[src/rtl/enc_gray_codec.sv]
`timescale 1ns/1ps
`default_nettype none
// ============================================================================
// Module   : enc_gray_codec
// Brief    : Pipelined binary<->Gray converter with valid/ready handshakes.
//            Optional Gray step checker enabled by GRAY_STEP_CHECK_EN.
// Revision : 1.0 - initial parametrised release
// ============================================================================
module enc_gray_codec #(
    parameter int WIDTH  = 10,
    parameter int STAGES = 2
) (
    input  logic             clk,
    input  logic             rst_n,
    input  logic             in_valid,
    output logic             in_ready,
    input  logic             in_mode,
    input  logic [WIDTH-1:0] in_data,
    output logic             out_valid,
    input  logic             out_ready,
    output logic             out_mode,
    output logic [WIDTH-1:0] out_data,
    output logic             step_err
);

    logic [STAGES-1:0]             r_valid;
    logic [STAGES-1:0]             r_mode;
    logic [STAGES-1:0]             r_err;
    logic [STAGES-1:0][WIDTH-1:0]  r_data;
    logic [STAGES-1:0]             w_load;
    logic [WIDTH-1:0]              w_gray;
    logic [WIDTH-1:0]              w_bin;
    logic [WIDTH-1:0]              w_conv;
    logic                          w_accept;
    logic                          w_err;

    assign w_gray = in_data ^ (in_data >> 1);

    // Each binary bit is the XOR of all Gray bits at or above it.
    generate
        for (genvar i = 0; i < WIDTH; i++) begin : g_g2b
            assign w_bin[i] = ^in_data[WIDTH-1:i];
        end
    endgenerate

    assign w_conv = in_mode ? w_bin : w_gray;

    // A stage is blocked only when it and every stage after it hold data
    // and the consumer is stalling.
    generate
        for (genvar k = 0; k < STAGES; k++) begin : g_load
            assign w_load[k] = out_ready || !(&r_valid[STAGES-1:k]);
        end
    endgenerate

    assign in_ready = rst_n && w_load[0];
    assign w_accept = in_valid && in_ready;

`ifdef GRAY_STEP_CHECK_EN
    localparam logic [WIDTH-1:0] C_ONE = WIDTH'(1);

    logic [WIDTH-1:0] r_prev_gray;
    logic             r_have_prev;
    logic [WIDTH-1:0] w_gray_dom;
    logic [WIDTH-1:0] w_diff;

    assign w_gray_dom = in_mode ? in_data : w_gray;
    assign w_diff     = w_gray_dom ^ r_prev_gray;
    // Exactly one differing bit is the only legal step; zero is a repeat.
    assign w_err      = r_have_prev && !((w_diff != '0) && ((w_diff & (w_diff - C_ONE)) == '0));

    always_ff @(posedge clk or negedge rst_n) begin
        if (!rst_n) begin
            r_prev_gray <= '0;
            r_have_prev <= 1'b0;
        end else if (w_accept) begin
            r_prev_gray <= w_gray_dom;
            r_have_prev <= 1'b1;
        end
    end
`else
    assign w_err = 1'b0;
`endif

    always_ff @(posedge clk or negedge rst_n) begin
        if (!rst_n) begin
            r_valid <= '0;
            r_mode  <= '0;
            r_err   <= '0;
            r_data  <= '0;
        end else begin
            if (w_load[0]) begin
                r_valid[0] <= w_accept;
                if (w_accept) begin
                    r_data[0] <= w_conv;
                    r_mode[0] <= in_mode;
                    r_err[0]  <= w_err;
                end
            end
            for (int k = 1; k < STAGES; k++) begin
                if (w_load[k]) begin
                    r_valid[k] <= r_valid[k-1];
                    if (r_valid[k-1]) begin
                        r_data[k] <= r_data[k-1];
                        r_mode[k] <= r_mode[k-1];
                        r_err[k]  <= r_err[k-1];
                    end
                end
            end
        end
    end

    assign out_valid = r_valid[STAGES-1];
    assign out_data  = r_data[STAGES-1];
    assign out_mode  = r_mode[STAGES-1];
    assign step_err  = r_err[STAGES-1];

endmodule
`default_nettype wire
[config.mk]
export PLATFORM = ihp-sg13g2
export DESIGN_NAME = enc_gray_codec
export DESIGN_NICKNAME = d
export VERILOG_FILES = /design/src/rtl/enc_gray_codec.sv
export SDC_FILE = /design/constraint.sdc
export NUM_CORES = 1
export LEC_CHECK = 0
export BUFFER_PORTS_ARGS = -buffer_cell sg13g2_buf_4
export CAP_MARGIN = 10
export CORE_ASPECT_RATIO = 0.8
export CORE_MARGIN = 20
export CORE_UTILIZATION = 36
export DETAILED_ROUTE_END_ITERATION = 12
export GPL_TIMING_DRIVEN = 1
export PLACE_DENSITY = 0.69
export SYNTH_ARGS = -nofsm -noshare
export SYNTH_HDL_FRONTEND = slang
export SYNTH_SLANG_ARGS = --single-unit
export TNS_END_PERCENT = 100
[constraint.sdc]
create_clock -name clk -period 1.14 [get_ports clk]
set_clock_uncertainty 0.15 [all_clocks]
set_input_delay 0.228 -clock clk [delete_from_list [all_inputs] [get_ports clk]]
set_output_delay 0.228 -clock clk [all_outputs]
set_load 0.01 [all_outputs]
[ihp-sg13g2_excerpts/config.mk]
# Excerpt of ihp-sg13g2/config.mk
# The design's config.mk overrides what is set with ?=.
export DONT_USE_CELLS += \
sg13g2_lgcp_1 \
sg13g2_sighold \
sg13g2_slgcp_1 \
sg13g2_dfrbp_2
export MIN_ROUTING_LAYER    ?= Metal2
export MAX_ROUTING_LAYER    ?= Metal5
[ihp-sg13g2_excerpts/tech.lef]
# Excerpt of ihp-sg13g2/lef/sg13g2_tech.lef
LAYER Metal2
  TYPE ROUTING ;
  DIRECTION VERTICAL ;
  PITCH 0.48 ;
  WIDTH 0.20 ;
END Metal2
LAYER Metal3
  TYPE ROUTING ;
  DIRECTION HORIZONTAL ;
  PITCH 0.42 ;
  WIDTH 0.20 ;
END Metal3
LAYER Metal4
  TYPE ROUTING ;
  DIRECTION VERTICAL ;
  PITCH 0.48 ;
  WIDTH 0.20 ;
END Metal4
LAYER Metal5
  TYPE ROUTING ;
  DIRECTION HORIZONTAL ;
  PITCH 0.42 ;
  WIDTH 0.20 ;
END Metal5
# Excerpt of ihp-sg13g2/lef/sg13g2_stdcell.lef
SITE CoreSite
  CLASS CORE ;
  SIZE 0.48 BY 3.78 ;
END CoreSite
[ihp-sg13g2_excerpts/setRC.tcl]
# Excerpt of ihp-sg13g2/setRC.tcl
# kohm/um and pF/um, for estimates until the routed wires are extracted.
set_layer_rc -layer Metal2 -resistance 2.53519E-03 -capacitance 1.69121E-04
set_layer_rc -layer Metal3 -resistance 1.54329E-03 -capacitance 1.82832E-04
set_layer_rc -layer Metal4 -resistance 6.31424E-04 -capacitance 1.66454E-04
set_layer_rc -layer Metal5 -resistance 6.84051E-04 -capacitance 8.57431E-05
set_wire_rc -signal -resistance 2.07259E-03 -capacitance 1.73072E-04
set_wire_rc -clock -resistance 2.48603E-03 -capacitance 1.44812E-04
[ihp-sg13g2_excerpts/cells.lib]
/* An excerpt, not the whole library; the values are those that the flow read. Cells: for some kinds
   of gate, the type with the most total area after synthesis of run 1. It also covers part of the
   worst setup path after synthesis of run 1. Some of that path's arcs have their delay table, with
   only the index points near the path's slews and loads. Where several tables fit an arc's edges,
   the slowest sets its delay; tables that set no delay on this path are left out. Further tables
   are examples, with their first few index points only. Everything else is left out. */
/* ihp-sg13g2/lib/sg13g2_stdcell_typ_1p20V_25C.lib */
library (sg13g2_stdcell_typ_1p20V_25C) {
  delay_model : table_lookup;
  capacitive_load_unit (1,pf);
  leakage_power_unit : "1pW";
  time_unit : "1ns";
  voltage_unit : "1V";
  input_threshold_pct_fall : 50;
  input_threshold_pct_rise : 50;
  nom_temperature : 25;
  nom_voltage : 1.2;
  output_threshold_pct_fall : 50;
  output_threshold_pct_rise : 50;
  slew_lower_threshold_pct_fall : 20;
  slew_lower_threshold_pct_rise : 20;
  slew_upper_threshold_pct_fall : 80;
  slew_upper_threshold_pct_rise : 80;
  operating_conditions (sg13g2_stdcell_typ_1p20V_25C) {
    process : 1;
    temperature : 25;
    voltage : 1.2;
  }
  power_lut_template (POWER_7x7ds1) {
    variable_1 : input_transition_time;
    variable_2 : total_output_net_capacitance;
  }
  lu_table_template (TIMING_DELAY_7x7ds1) {
    variable_1 : input_net_transition;
    variable_2 : total_output_net_capacitance;
  }
  power_lut_template (passive_POWER_7x1ds1) {
    variable_1 : input_transition_time;
  }
  cell (sg13g2_dfrbpq_1) {
    area : 48.9888;
    cell_leakage_power : 510.516;
    pin (Q) {
      direction : "output";
      function : "IQ";
      max_capacitance : 0.3;
    }
    pin (CLK) {
      direction : "input";
      capacitance : 0.00276968;
      internal_power () {
        rise_power (passive_POWER_7x1ds1) {
          index_1 ("0.0186, 0.0966, 0.174");
          values ( \
            "0.0110468, 0.0106605, 0.0106869" \
          );
        }
      }
    }
    pin (D) {
      direction : "input";
      capacitance : 0.00141962;
    }
    pin (RESET_B) {
      direction : "input";
      capacitance : 0.00508666;
    }
    ff (IQ,IQN) {
      clear : "RESET_B'";
      clocked_on : "CLK";
      next_state : "D";
    }
  }
  cell (sg13g2_mux2_1) {
    area : 18.144;
    cell_leakage_power : 246.339;
    pin (X) {
      direction : "output";
      function : "(!S*A0)+(S*A1)";
      max_capacitance : 0.3;
    }
    pin (A0) {
      direction : "input";
      capacitance : 0.00278055;
    }
    pin (A1) {
      direction : "input";
      capacitance : 0.00288461;
    }
    pin (S) {
      direction : "input";
      capacitance : 0.00505031;
    }
  }
  cell (sg13g2_nand3_1) {
    area : 9.072;
    pin (Y) {
      direction : "output";
      function : "!(A*B*C)";
      max_capacitance : 0.3;
      timing () {
        related_pin : "B";
        timing_sense : negative_unate;
        timing_type : combinational;
        cell_fall (TIMING_DELAY_7x7ds1) {
          index_1 ("0.0186, 0.0966");
          index_2 ("0.001, 0.0234");
          values ( \
            "0.0533148, 0.188643", \
            "0.0793009, 0.223065" \
          );
        }
      }
    }
    pin (A) {
      direction : "input";
      capacitance : 0.00287977;
    }
    pin (B) {
      direction : "input";
      capacitance : 0.00300949;
    }
    pin (C) {
      direction : "input";
      capacitance : 0.00297917;
    }
  }
  cell (sg13g2_or3_1) {
    area : 12.7008;
    pin (X) {
      direction : "output";
      function : "(A+B+C)";
      max_capacitance : 0.3;
      timing () {
        related_pin : "B";
        timing_sense : positive_unate;
        timing_type : combinational;
        cell_rise (TIMING_DELAY_7x7ds1) {
          index_1 ("0.0186, 0.0966");
          index_2 ("0.001, 0.0234");
          values ( \
            "0.0619402, 0.128653", \
            "0.100845, 0.168181" \
          );
        }
      }
    }
    pin (A) {
      direction : "input";
      capacitance : 0.00259423;
    }
    pin (B) {
      direction : "input";
      capacitance : 0.00252763;
    }
    pin (C) {
      direction : "input";
      capacitance : 0.00240308;
    }
  }
  cell (sg13g2_xnor2_1) {
    area : 14.5152;
    cell_leakage_power : 194.767;
    pin (Y) {
      direction : "output";
      function : "!(A^B)";
      max_capacitance : 0.3;
      timing () {
        related_pin : "A";
        timing_sense : non_unate;
        timing_type : combinational;
        cell_rise (TIMING_DELAY_7x7ds1) {
          index_1 ("0.0186, 0.0966, 0.174");
          index_2 ("0.001, 0.0234");
          values ( \
            "0.0543961, 0.186415", \
            "0.0819378, 0.218583", \
            "0.0990472, 0.246367" \
          );
        }
      }
      timing () {
        related_pin : "B";
        timing_sense : non_unate;
        timing_type : combinational;
        cell_rise (TIMING_DELAY_7x7ds1) {
          index_1 ("0.0186, 0.0966, 0.174, 0.3294");
          index_2 ("0.0234, 0.039");
          values ( \
            "0.18021, 0.270233", \
            "0.216223, 0.306536", \
            "0.250497, 0.341779", \
            "0.310498, 0.410206" \
          );
        }
      }
      internal_power () {
        related_pin : "B";
        rise_power (POWER_7x7ds1) {
          index_1 ("0.0186, 0.0966");
          index_2 ("0.001, 0.0234");
          values ( \
            "0.00795466, 0.0079216", \
            "0.00761747, 0.00777512" \
          );
        }
      }
    }
    pin (A) {
      direction : "input";
      capacitance : 0.00562179;
    }
    pin (B) {
      direction : "input";
      capacitance : 0.00508831;
    }
  }
  cell (sg13g2_xor2_1) {
    area : 14.5152;
    pin (X) {
      direction : "output";
      function : "(A^B)";
      max_capacitance : 0.3;
      timing () {
        related_pin : "B";
        timing_sense : positive_unate;
        timing_type : combinational;
        when : "!A";
        cell_rise (TIMING_DELAY_7x7ds1) {
          index_1 ("0.174, 0.3294, 0.6408");
          index_2 ("0.001, 0.0234, 0.039");
          values ( \
            "0.127468, 0.258204, 0.347816", \
            "0.158904, 0.289961, 0.379787", \
            "0.203132, 0.33678, 0.426962" \
          );
        }
      }
    }
    pin (A) {
      direction : "input";
      capacitance : 0.00574527;
    }
    pin (B) {
      direction : "input";
      capacitance : 0.00513561;
    }
  }
}
-- Use of the excerpt's cells after synthesis of run 1
- instances and area (cell ; number ; area of all instances (um^2)):
    dfrbpq_1 ; 24 ; 1175.7
    xnor2_1 ; 19 ; 275.8
    mux2_1 ; 13 ; 235.9
    or3_1 ; 4 ; 50.8
    nand3_1 ; 5 ; 45.4
    xor2_1 ; 2 ; 29.0
    other types (12) ; 54 ; 435.5
    total ; 121 ; 2248.0

-- Worst setup path after synthesis of run 1, arc by arc
Ideal clock, no wire load.
- path type: input -> register
- input arrival: 0.2280 ns
- arc by arc (cell ; arc ; edges ; input transition (ns) ; load (pF) ; arc delay (ns)):
    xnor2_1 ; A to Y ; fall to rise ; 0.0000 ; 0.0116 ; 0.1100
    xnor2_1 ; B to Y ; rise to rise ; 0.1237 ; 0.0246 ; 0.2354
    xor2_1 ; B to X ; rise to rise ; 0.2346 ; 0.0061 ; 0.1695
    or3_1 ; B to X ; rise to rise ; 0.0906 ; 0.0031 ; 0.1042
    nand3_1 ; B to Y ; rise to fall ; 0.0268 ; 0.0014 ; 0.0587
- arrival time: 0.9057 ns
- required time: 0.8623 ns
- setup slack: -0.0434 ns

==> results.json, run 1 <==
{
  "status": "finished, final reports clean",
  "die_w_um": 128,
  "synth-compound-area-share": 0.0323,
  "period_share": 0.966,
  "start_util": 0.398,
  "timing.fmax_mhz": 908,
  "vias": 849,
  "htree_levels": 2,
  "maxCapViolCount": 0,
  "antenna_found_initial": 0,
  "synth.top_cell.area_share": 0.523,
  "worstPathArrival_ns": 0.72,
  "pre_cts_ws_ns": -0.176,
  "finalWeightedCongestion": 0.490,
  "placed_area_um2": 2690,
  "power_density_nw_per_um2": 875,
  "fin_nets": 177,
  "n_tap_cell": 0,
  "path_class": "register to primary output",
  "finalWirelength_mm": 3.51,
  "fin_ws_ns": 0.0390,
  "setup_viol": 0,
  "critPathMaxFanout": 4,
  "crit_slowest_cell": "dfrbpq_2",
  "max_slew_margin": 0.919,
  "grt_pass1_vias": 948,
  "placementRows": 17,
  "hold_viol_final": 0,
  "track_usage": 0.0374,
  "yosysSeqAreaShare": 0.523,
  "cts_sinks": 24,
  "clk_pin_slew_worst_paths_ns": 0.04,
  "drv_fanout": 0,
  "path_delay_family": "simple AND/OR/NAND/NOR gates",
  "drv_slew": 0,
  "rsz0062_at_grt": "yes",
  "dieArea_um2": 14200,
  "ios": 29,
  "ant_nets": 0,
  "wl_metal4_um": 9,
  "leakagePower_nw": 197,
  "syn_inst": 121,
  "power_w": 0.00243,
  "synth_area_leaders": "dfrbpq_1 (52%), xnor2_1 (12%), mux2_1 (10%)",
  "drc_errors": 0,
  "clk_latency_ns": 0.19,
  "period_needed_ns": 1.10,
  "tightest_slew_ns": 0.204,
  "synth_comb_area_leader": "simple AND/OR/NAND/NOR gates",
  "ys.flop_type": "dfrbpq_1",
  "portBuffers": 27,
  "layout-drive-gt1-share": 0.250,
  "slowest_delay_ns": 0.20,
  "wl_metal3_mm": 1.62,
  "setup.worst_path.end_class": "primary output",
  "gr-total-overflow": 0,
  "yosys-top-cells-count": "dfrbpq_1 (24), xnor2_1 (19), nand2_1 (16), buf_1 (15), mux2_1 (13)",
  "synth.largest_area_cell": "dfrbpq_1",
  "peakVddDrop_uv": 5080,
  "root_buffer": "buf_4",
  "synth_simple_gate_area_frac": 0.137,
  "metal2_length_mm": 1.88,
  "hp-class": "primary input to async pin",
  "die_h_um": 111,
  "synth_area_um2": 2250,
  "fillers": 326,
  "post_drt_wl_per_cell_um": 21.9,
  "postSynthAreaPerCell_um2": 18.6,
  "yosysUniqueCellTypes": 18,
  "critical_path.cell_chain": "nand3b_1 > and2_1 > buf_4",
  "syn_nets": 136,
  "via_per_inst": 5.31,
  "worst-path-buf-inv": 1,
  "cp_data_required_time_ns": 0.76,
  "synth.most_common_cell": "dfrbpq_1",
  "design_area_um2": 2780,
  "hpwl_mm": 2.93,
  "cts_buffers": 5,
  "antenna_cells": 0,
  "dr.pass1.iters": 4,
  "clock_path_buffers": 2,
  "grt_pass1_wl_mm": 5.80,
  "synth_mux_area_frac": 0.114,
  "core-area_um2": 5640,
  "grt_max_degree": 9,
  "holdBufCountCts": 0,
  "start_kind": "register",
  "syn_to_final_growth_pct": 23.6,
  "cts_tree": "built",
  "ys_ff_latch": 24,
  "synth-xor-area-share": 0.136,
  "drtIter0Drc": 39,
  "ys.warnings.count": 1
}
[routing by layer]
layer	vias to the layer above	global-route usage	part of all wire
Metal5	-	0	0
Metal4	0	0	0.0026
Metal3	2	0.0599	0.46
Metal2	364	0.0931	0.54
Metal1	483	-	-
[power by group]
part	switching, W	internal, W	total, W
logic	0.000206	0.000350	0.000555
clock network	0.000161	0.000161	0.000322
registers	0.0000866	0.00147	0.00156
[final timing paths]
kind,slack [ns],depth (start not counted),to,from
setup / recovery,0.04,3,in_ready,r_valid[1]$_DFFE_PN0P_
hold / removal,0.08,1,r_valid[0]$_DFFE_PN0P_,rst_n
setup reg to reg,0.07,6,r_mode[0]$_DFFE_PN0P_,r_valid[1]$_DFFE_PN0P_
hold reg to reg,0.14,2,r_data[7]$_DFFE_PN0P_,r_data[7]$_DFFE_PN0P_
max in group asynchronous,0.34,3,out_data[1]$_DFFE_PN0P_,rst_n
min in group clk,0.12,3,r_valid[1]$_DFFE_PN0P_,out_ready
[registers in the layout, indices dropped and copies added (netlist names)]
signal / flops
out_data: 10
r_data: 10
r_mode: 2
r_valid: 2
[metrics by stage]
stage,util,cells,hold WS [ns],TNS (ns)
finish,0.492,160,0.0824,0
global placement,0.476,154,0.124,-0.560
floorplan,-,121,0.112,-0.0895
global route,0.492,160,0.0682,-0.0232
CTS,0.489,159,0.0803,0
detailed placement,0.476,154,0.133,-0.921
[cell usage in the layout, fill, tap and decap left out]
cell type,instances
buf_2,4
mux2_1,13
o21ai_1,8
and3_1,1
xnor2_1,19
and2_1,1
nand2b_1,2
nor2_1,6
buf_1,18
or3_1,4
dfrbpq_2,2
inv_1,1
nand3_1,5
xor2_1,2
tielo,1
nand3b_1,1
buf_4,33
nand2_1,16
dfrbpq_1,22
mux2_2,1
[cells by family (layout without fill, tap and decap cells)]
family / Yosys count / in the layout
flip-flops: 24 / 24
other: 1 / 1
XOR/XNOR: 21 / 21
AO/OA/AOI/OAI: 8 / 8
buffers and inverters: 17 / 56
AND/OR/NAND/NOR: 36 / 36
multiplexers: 14 / 14
[area by class of cell]
cell class                      instances  area [µm²]  share of cell area
Tie cell                                1        7.26             0.00261
Clock buffer                            5        72.6              0.0261
Inverter                                1        5.44             0.00196
Multi-Input combinational cell         79         942               0.339
Sequential cell                        24        1180               0.424
Timing Repair Buffer                   50         573               0.206
[what timing repair did]
item | CTS | global route
setup endpoints to repair | 0 | 10
resized for setup | 0 | 4
setup buffers | 0 | 1
Power figures use the tool's default switching activity.
==> run 2: changes to the inputs <==
--- a/config.mk
+++ b/config.mk
@@ -9,10 +9,11 @@
 export CAP_MARGIN = 10
 export CORE_ASPECT_RATIO = 0.8
 export CORE_MARGIN = 20
-export CORE_UTILIZATION = 36
+export CORE_UTILIZATION = 35
 export DETAILED_ROUTE_END_ITERATION = 12
 export GPL_TIMING_DRIVEN = 1
-export PLACE_DENSITY = 0.69
+export HOLD_SLACK_MARGIN = 0.15
+export PLACE_DENSITY = 0.68
 export SYNTH_ARGS = -nofsm -noshare
 export SYNTH_HDL_FRONTEND = slang
 export SYNTH_SLANG_ARGS = --single-unit
==> run 2 against run 1 <==
Effect of this change:
- global-route usage grew 0.20 points
- via count is 5.1% higher
- total power grew 2.2%
- first-iteration DRC count decreased by 36%
- non-clock buffer count is 7 higher
- die area rose by 1.9%
- sequential share of layout area shrank 1.9 points
- design area is 4.6% higher
- sequential power about the same
- critical endpoint unchanged
- highest routed layer unchanged
==> results.json, run 2 (synthesis results as in run 1) <==
{
  "status": "finished, final reports clean",
  "hpwl_mm": 3.13,
  "fin_nets": 184,
  "wl_metal4_um": 35,
  "clk_pin_slew_worst_paths_ns": 0.04,
  "max_slew_margin": 0.921,
  "swShare": 0.190,
  "maxCapViolCount": 0,
  "dieArea_um2": 14500,
  "post_drt_wl_per_cell_um": 22.8,
  "pwr-share-clk": 0.131,
  "worstPathArrival_ns": 0.72,
  "cp_data_required_time_ns": 0.76,
  "crit_slowest_cell": "dfrbpq_2",
  "path_delay_family": "flip-flops",
  "metal2_length_mm": 1.96,
  "gr-total-overflow": 0,
  "grt_max_degree": 9,
  "worst-path-buf-inv": 2,
  "grt_pass1_vias": 977,
  "antenna_cells": 0,
  "track_usage": 0.0394,
  "layout-drive-gt1-share": 0.246,
  "drv_slew": 0,
  "power_density_nw_per_um2": 855,
  "drc_errors": 0,
  "fillers": 360,
  "start_util": 0.370,
  "finalWeightedCongestion": 0.519,
  "root_buffer": "buf_4",
  "rsz0062_at_grt": "yes",
  "via_per_inst": 5.34,
  "setup_viol": 0,
  "grt_pass1_wl_mm": 6.21,
  "portBuffers": 27,
  "core-area_um2": 6070,
  "htree_levels": 2,
  "clock_path_buffers": 2,
  "timing.fmax_mhz": 913,
  "ant_nets": 0,
  "p_int_w": 0.00201,
  "pwr-share-seq": 0.627,
  "die_w_um": 130,
  "ios": 29,
  "clk_latency_ns": 0.19,
  "hold_viol_final": 0,
  "syn_to_final_growth_pct": 29.4,
  "drv_fanout": 0,
  "final_common_cell": "buf_4",
  "peakVddDrop_uv": 3370,
  "cts_tree": "built",
  "tns_ns": 0,
  "comb_power_share": 0.243,
  "tightest_slew_ns": 0.199,
  "top_layer": "Metal4",
  "path_class": "register to primary output",
  "cts_sinks": 24,
  "start_kind": "register",
  "cts_buffers": 5,
  "placementRows": 18,
  "critPathMaxFanout": 3,
  "vias": 892,
  "period_share": 0.961,
  "die_h_um": 112,
  "period_needed_ns": 1.10,
  "leakagePower_nw": 217,
  "fin_hold_ws_ns": 0.150,
  "switchingPower_w": 0.000473,
  "slowest_delay_ns": 0.20,
  "final_cell_mix": "buf_4 (34), dfrbpq_1 (22), xnor2_1 (19)",
  "n_tap_cell": 0,
  "antenna_found_initial": 0,
  "dr.pass1.iters": 4,
  "setup.worst_path.end_class": "primary output",
  "drtIter0Drc": 25,
  "critical_path.cell_chain": "nand3b_1 > buf_1 > and2_1 > buf_4",
  "hp-class": "register to register",
  "wl_metal3_mm": 1.81,
  "finalWirelength_mm": 3.80
}
==> run 2: changes by cell type in the layout (fill, tap and decap cells not counted) <==
cell	change
and3_1	-1
buf_4	+1
dlygate4sd3_1	+8
buf_1	-1
buf_2	-1
and3_2	+1
==> run 2: metrics by stage <==
| step | total power (W) | cell area [µm²] | setup slack [ns] | instances | util |
|---|---|---|---|---|---|
| floorplan | 0.00187 | 2250 | -0.0348 | 121 | - |
| global placement | 0.00213 | 2680 | -0.126 | 151 | 0.441 |
| detailed placement | 0.00215 | 2680 | -0.186 | 151 | 0.441 |
| CTS | 0.00251 | 2890 | 0.0104 | 165 | 0.476 |
| global route | 0.00261 | 2910 | -0.0263 | 167 | 0.479 |
| finish | 0.00249 | 2910 | 0.0449 | 167 | 0.479 |
==> run 2: worst min-delay path, stage by stage, from the launching register on <==
cell and delay (ns):
dfrbpq_1 0.19, nand2_1 0.04, o21ai_1 0.04
==> run 2: cell type report <==
cell class                 count  area, µm²  share of cell area
clock buffer                   5       72.6              0.0250
inverter                       1       5.44             0.00187
multi-input combinational     79        942               0.324
sequential                    24       1180               0.405
tie                            1       7.26             0.00250
timing repair buffer          57        702               0.241
==> run 2: repair_timing <==
| item | 4_1_cts | 5_1_grt |
|---|---|---|
| setup buffers | 1 | 2 |
| setup endpoints to repair | 1 | 8 |
| hold buffers | 8 | 0 |
| gates resized for setup | 1 | 2 |
| pin swaps | 1 | 4 |
| hold endpoints to repair | 5 | 0 |
==> run 2: per-layer routing <==
metal / vias up / track usage
Metal5: - / 0
Metal3: 12 / 0.0661
Metal1: 495 / -
Metal2: 385 / 0.0960
Metal4: 0 / 0
==> run 2: final timing paths <==
check | cells after the start | from | slack [ns] | end
worst max-delay path | 4 | r_valid[1]$_DFFE_PN0P_ | 0.04 | in_ready
worst min-delay path | 2 | r_data[8]$_DFFE_PN0P_ | 0.15 | r_data[8]$_DFFE_PN0P_
worst max register to register | 6 | r_valid[1]$_DFFE_PN0P_ | 0.09 | r_data[0]$_DFFE_PN0P_
worst min register to register | 2 | r_data[8]$_DFFE_PN0P_ | 0.15 | r_data[8]$_DFFE_PN0P_
max in group asynchronous | 3 | rst_n | 0.33 | out_data[4]$_DFFE_PN0P_
min in group asynchronous | 2 | rst_n | 0.24 | r_data[8]$_DFFE_PN0P_
==> run 2: power by group through the flow <==
stage,Combinational (W),Sequential (W),Clock [W]
6_report,0.000604,0.00156,0.000325
5_1_grt,0.000661,0.00159,0.000360
4_1_cts,0.000610,0.00157,0.000334
3_5_place_dp,0.000571,0.00158,0
3_3_place_gp,0.000556,0.00157,0
2_1_floorplan,0.000335,0.00153,0
==> run 3: changes to the inputs <==
--- a/config.mk
+++ b/config.mk
@@ -8,8 +8,9 @@
 export BUFFER_PORTS_ARGS = -buffer_cell sg13g2_buf_4
 export CAP_MARGIN = 10
 export CORE_ASPECT_RATIO = 0.8
-export CORE_MARGIN = 20
+export CORE_MARGIN = 25
 export CORE_UTILIZATION = 35
+export CTS_BUF_LIST = sg13g2_buf_16
 export DETAILED_ROUTE_END_ITERATION = 12
 export GPL_TIMING_DRIVEN = 1
 export HOLD_SLACK_MARGIN = 0.15
==> constraint.sdc (replaced) <==
create_clock -name clk -period 0.9 [get_ports clk]
set_clock_uncertainty 0.15 [all_clocks]
set_input_delay 0.18 -clock clk [delete_from_list [all_inputs] [get_ports clk]]
set_output_delay 0.18 -clock clk [all_outputs]
set_load 0.01 [all_outputs]
==> run 3 against run 2 <==
Effect of this change:
- the flow now finishes with violations (setup timing)
- sequential power grew 27%
- combinational power grew 34%
- global-route usage shrank 0.20 points
- via count grew 8.3%
- setup slack lost 0.23 ns
- design area grew 12%
- non-clock buffer count grew 9
- critical path type is now primary input to register
==> results.json, run 3 (synthesis results as in run 1) <==
{
  "via_per_inst": 5.40,
  "violations": "setup timing",
  "critical_path.cell_chain": "buf_16 > xnor2_1 > xnor2_1 > buf_2 > buf_1 > nor2_2 > xnor2_1 > mux2_1",
  "crit_slowest_cell": "buf_2",
  "ant_nets": 0,
  "drv_slew": 0,
  "clock_path_buffers": 2,
  "crit_top_cell": "xnor2_1",
  "critPathMaxFanout": 5,
  "rsz0062_at_grt": "yes",
  "fin_nets": 193,
  "core-area_um2": 6040,
  "slowest_delay_ns": 0.13,
  "leakagePower_nw": 201,
  "power_w": 0.00392,
  "start_util": 0.372,
  "final_common_cell": "buf_1",
  "r2r_start": "r_valid[0]$_DFFE_PN0P_",
  "htree_levels": 2,
  "path_class": "primary input to register",
  "n_tap_cell": 0,
  "track_usage": 0.0375,
  "final_cell_mix": "buf_1 (27), buf_4 (24), dfrbpq_1 (23)",
  "period_needed_ns": 1.09,
  "tightest_slew_ns": 0.211,
  "root_buffer": "buf_16",
  "power_density_nw_per_um2": 1200,
  "finalWeightedCongestion": 0.476,
  "cts_buffers": 5,
  "layout.cells.non_filler": 179,
  "drc_errors": 0,
  "ios": 29,
  "finalWirelength_mm": 4.26,
  "timing.fmax_mhz": 919,
  "cp_data_required_time_ns": 0.77,
  "worst-path-buf-inv": 3,
  "wl_metal3_mm": 1.84,
  "die_h_um": 122,
  "vias": 966,
  "cts_tree": "built",
  "peakVddDrop_uv": 6000,
  "antenna_found_initial": 0,
  "gr-total-overflow": 0,
  "dr.pass1.iters": 4,
  "hpwl_mm": 3.33,
  "worstPathArrival_ns": 0.95,
  "layout-drive-gt1-share": 0.302,
  "antenna_cells": 0,
  "status": "complete, but fails checks",
  "dieArea_um2": 17000,
  "setup.worst_path.end_class": "register",
  "grt_max_degree": 9,
  "wl_metal4_um": 10,
  "hp-class": "register to register",
  "syn_to_final_growth_pct": 45.1,
  "die_w_um": 140,
  "cp-startpoint": "in_data[8]",
  "period_share": 1.21,
  "dp_cells": 161,
  "placementRows": 18,
  "max_slew_margin": 0.916,
  "min_from": "r_data[8]$_DFFE_PN0P_",
  "drtIter0Drc": 52,
  "path_delay_family": "XOR/XNOR gates",
  "fin_ws_ns": -0.188,
  "portBuffers": 27,
  "hold_viol_final": 0,
  "metal2_length_mm": 2.41,
  "drv_fanout": 0,
  "clk_pin_slew_worst_paths_ns": 0.02,
  "grt_pass1_vias": 1059,
  "start_kind": "primary input",
  "post_drt_wl_per_cell_um": 23.8,
  "cts_sinks": 24,
  "setup_viol": 21,
  "clk_latency_ns": 0.13,
  "top_layer": "Metal4",
  "maxCapViolCount": 0,
  "fillers": 339,
  "grt_pass1_wl_mm": 6.88
}
run 3: cell types whose count changed in the layout (fill, tap and decap cells not counted), moves of 8 or more:
cell           delta
buf_1            +10
buf_4            -10
buf_16            +8
dlygate4sd3_1     -8
run 3: stage by stage:
| stage | TNS (ns) | area, µm² | hold WS, ns | setup WS (ns) | util |
|---|---|---|---|---|---|
| 6_report | -1.38 | 3260 | 0.134 | -0.188 | 0.540 |
| 5_1_grt | -2.71 | 3260 | 0.148 | -0.245 | 0.540 |
| 4_1_cts | -1.25 | 3250 | 0.137 | -0.152 | 0.538 |
| 3_5_place_dp | -4.96 | 2790 | 0.130 | -0.377 | 0.462 |
| 3_3_place_gp | -4.04 | 2790 | 0.127 | -0.318 | 0.462 |
| 2_1_floorplan | -1.26 | 2290 | 0.118 | -0.227 | - |
run 3: path summary, 6_finish.rpt:
path	slack, ns	depth (start not counted)	end
hold reg to reg	0.13	2	r_data[8]$_DFFE_PN0P_
min in group asynchronous	0.24	2	r_data[2]$_DFFE_PN0P_
max in group asynchronous	0.07	3	out_data[4]$_DFFE_PN0P_
hold / removal	0.13	2	r_data[8]$_DFFE_PN0P_
setup / recovery	-0.19	8	r_data[4]$_DFFE_PN0P_
setup reg to reg	-0.09	6	r_data[2]$_DFFE_PN0P_
run 3: power by group:
part	internal [W]	total, W	switching (W)
sequential	0.00187	0.00198	0.000111
combinational	0.000512	0.000807	0.000295
clock	0.000819	0.00114	0.000322
run 3: repair_timing:
action / 4_1_cts / 5_1_grt
resized for setup: 10 / 7
setup endpoints to repair: 22 / 26
hold endpoints to repair: 3 / 1
setup buffers: 14 / 4
pin swaps: 6 / 11
run 3: cell type report:
type	instances	area (µm²)	area share
repair buffers	66	862	0.264
multi-input cells	79	967	0.296
tie cells	1	7.26	0.00222
flip-flops and latches	24	1180	0.361
inverters	1	5.44	0.00167
clock inverters	3	16.3	0.00501
clock buffers	5	227	0.0695
run 3: worst reg2reg max path: stages (launching register included):
cell and delay [ns]:
dfrbpq_1 0.18, nand3b_1 0.13, nand3_1 0.09, buf_2 0.12, nor2_1 0.06, o21ai_1 0.05
nand3_1 0.09
run 3: routing by layer:
| layer | track usage | up-vias |
|---|---|---|
| Metal1 | - | 523 |
| Metal2 | 0.0965 | 439 |
| Metal3 | 0.0585 | 4 |
| Metal4 | 0 | 0 |
| Metal5 | 0 | - |
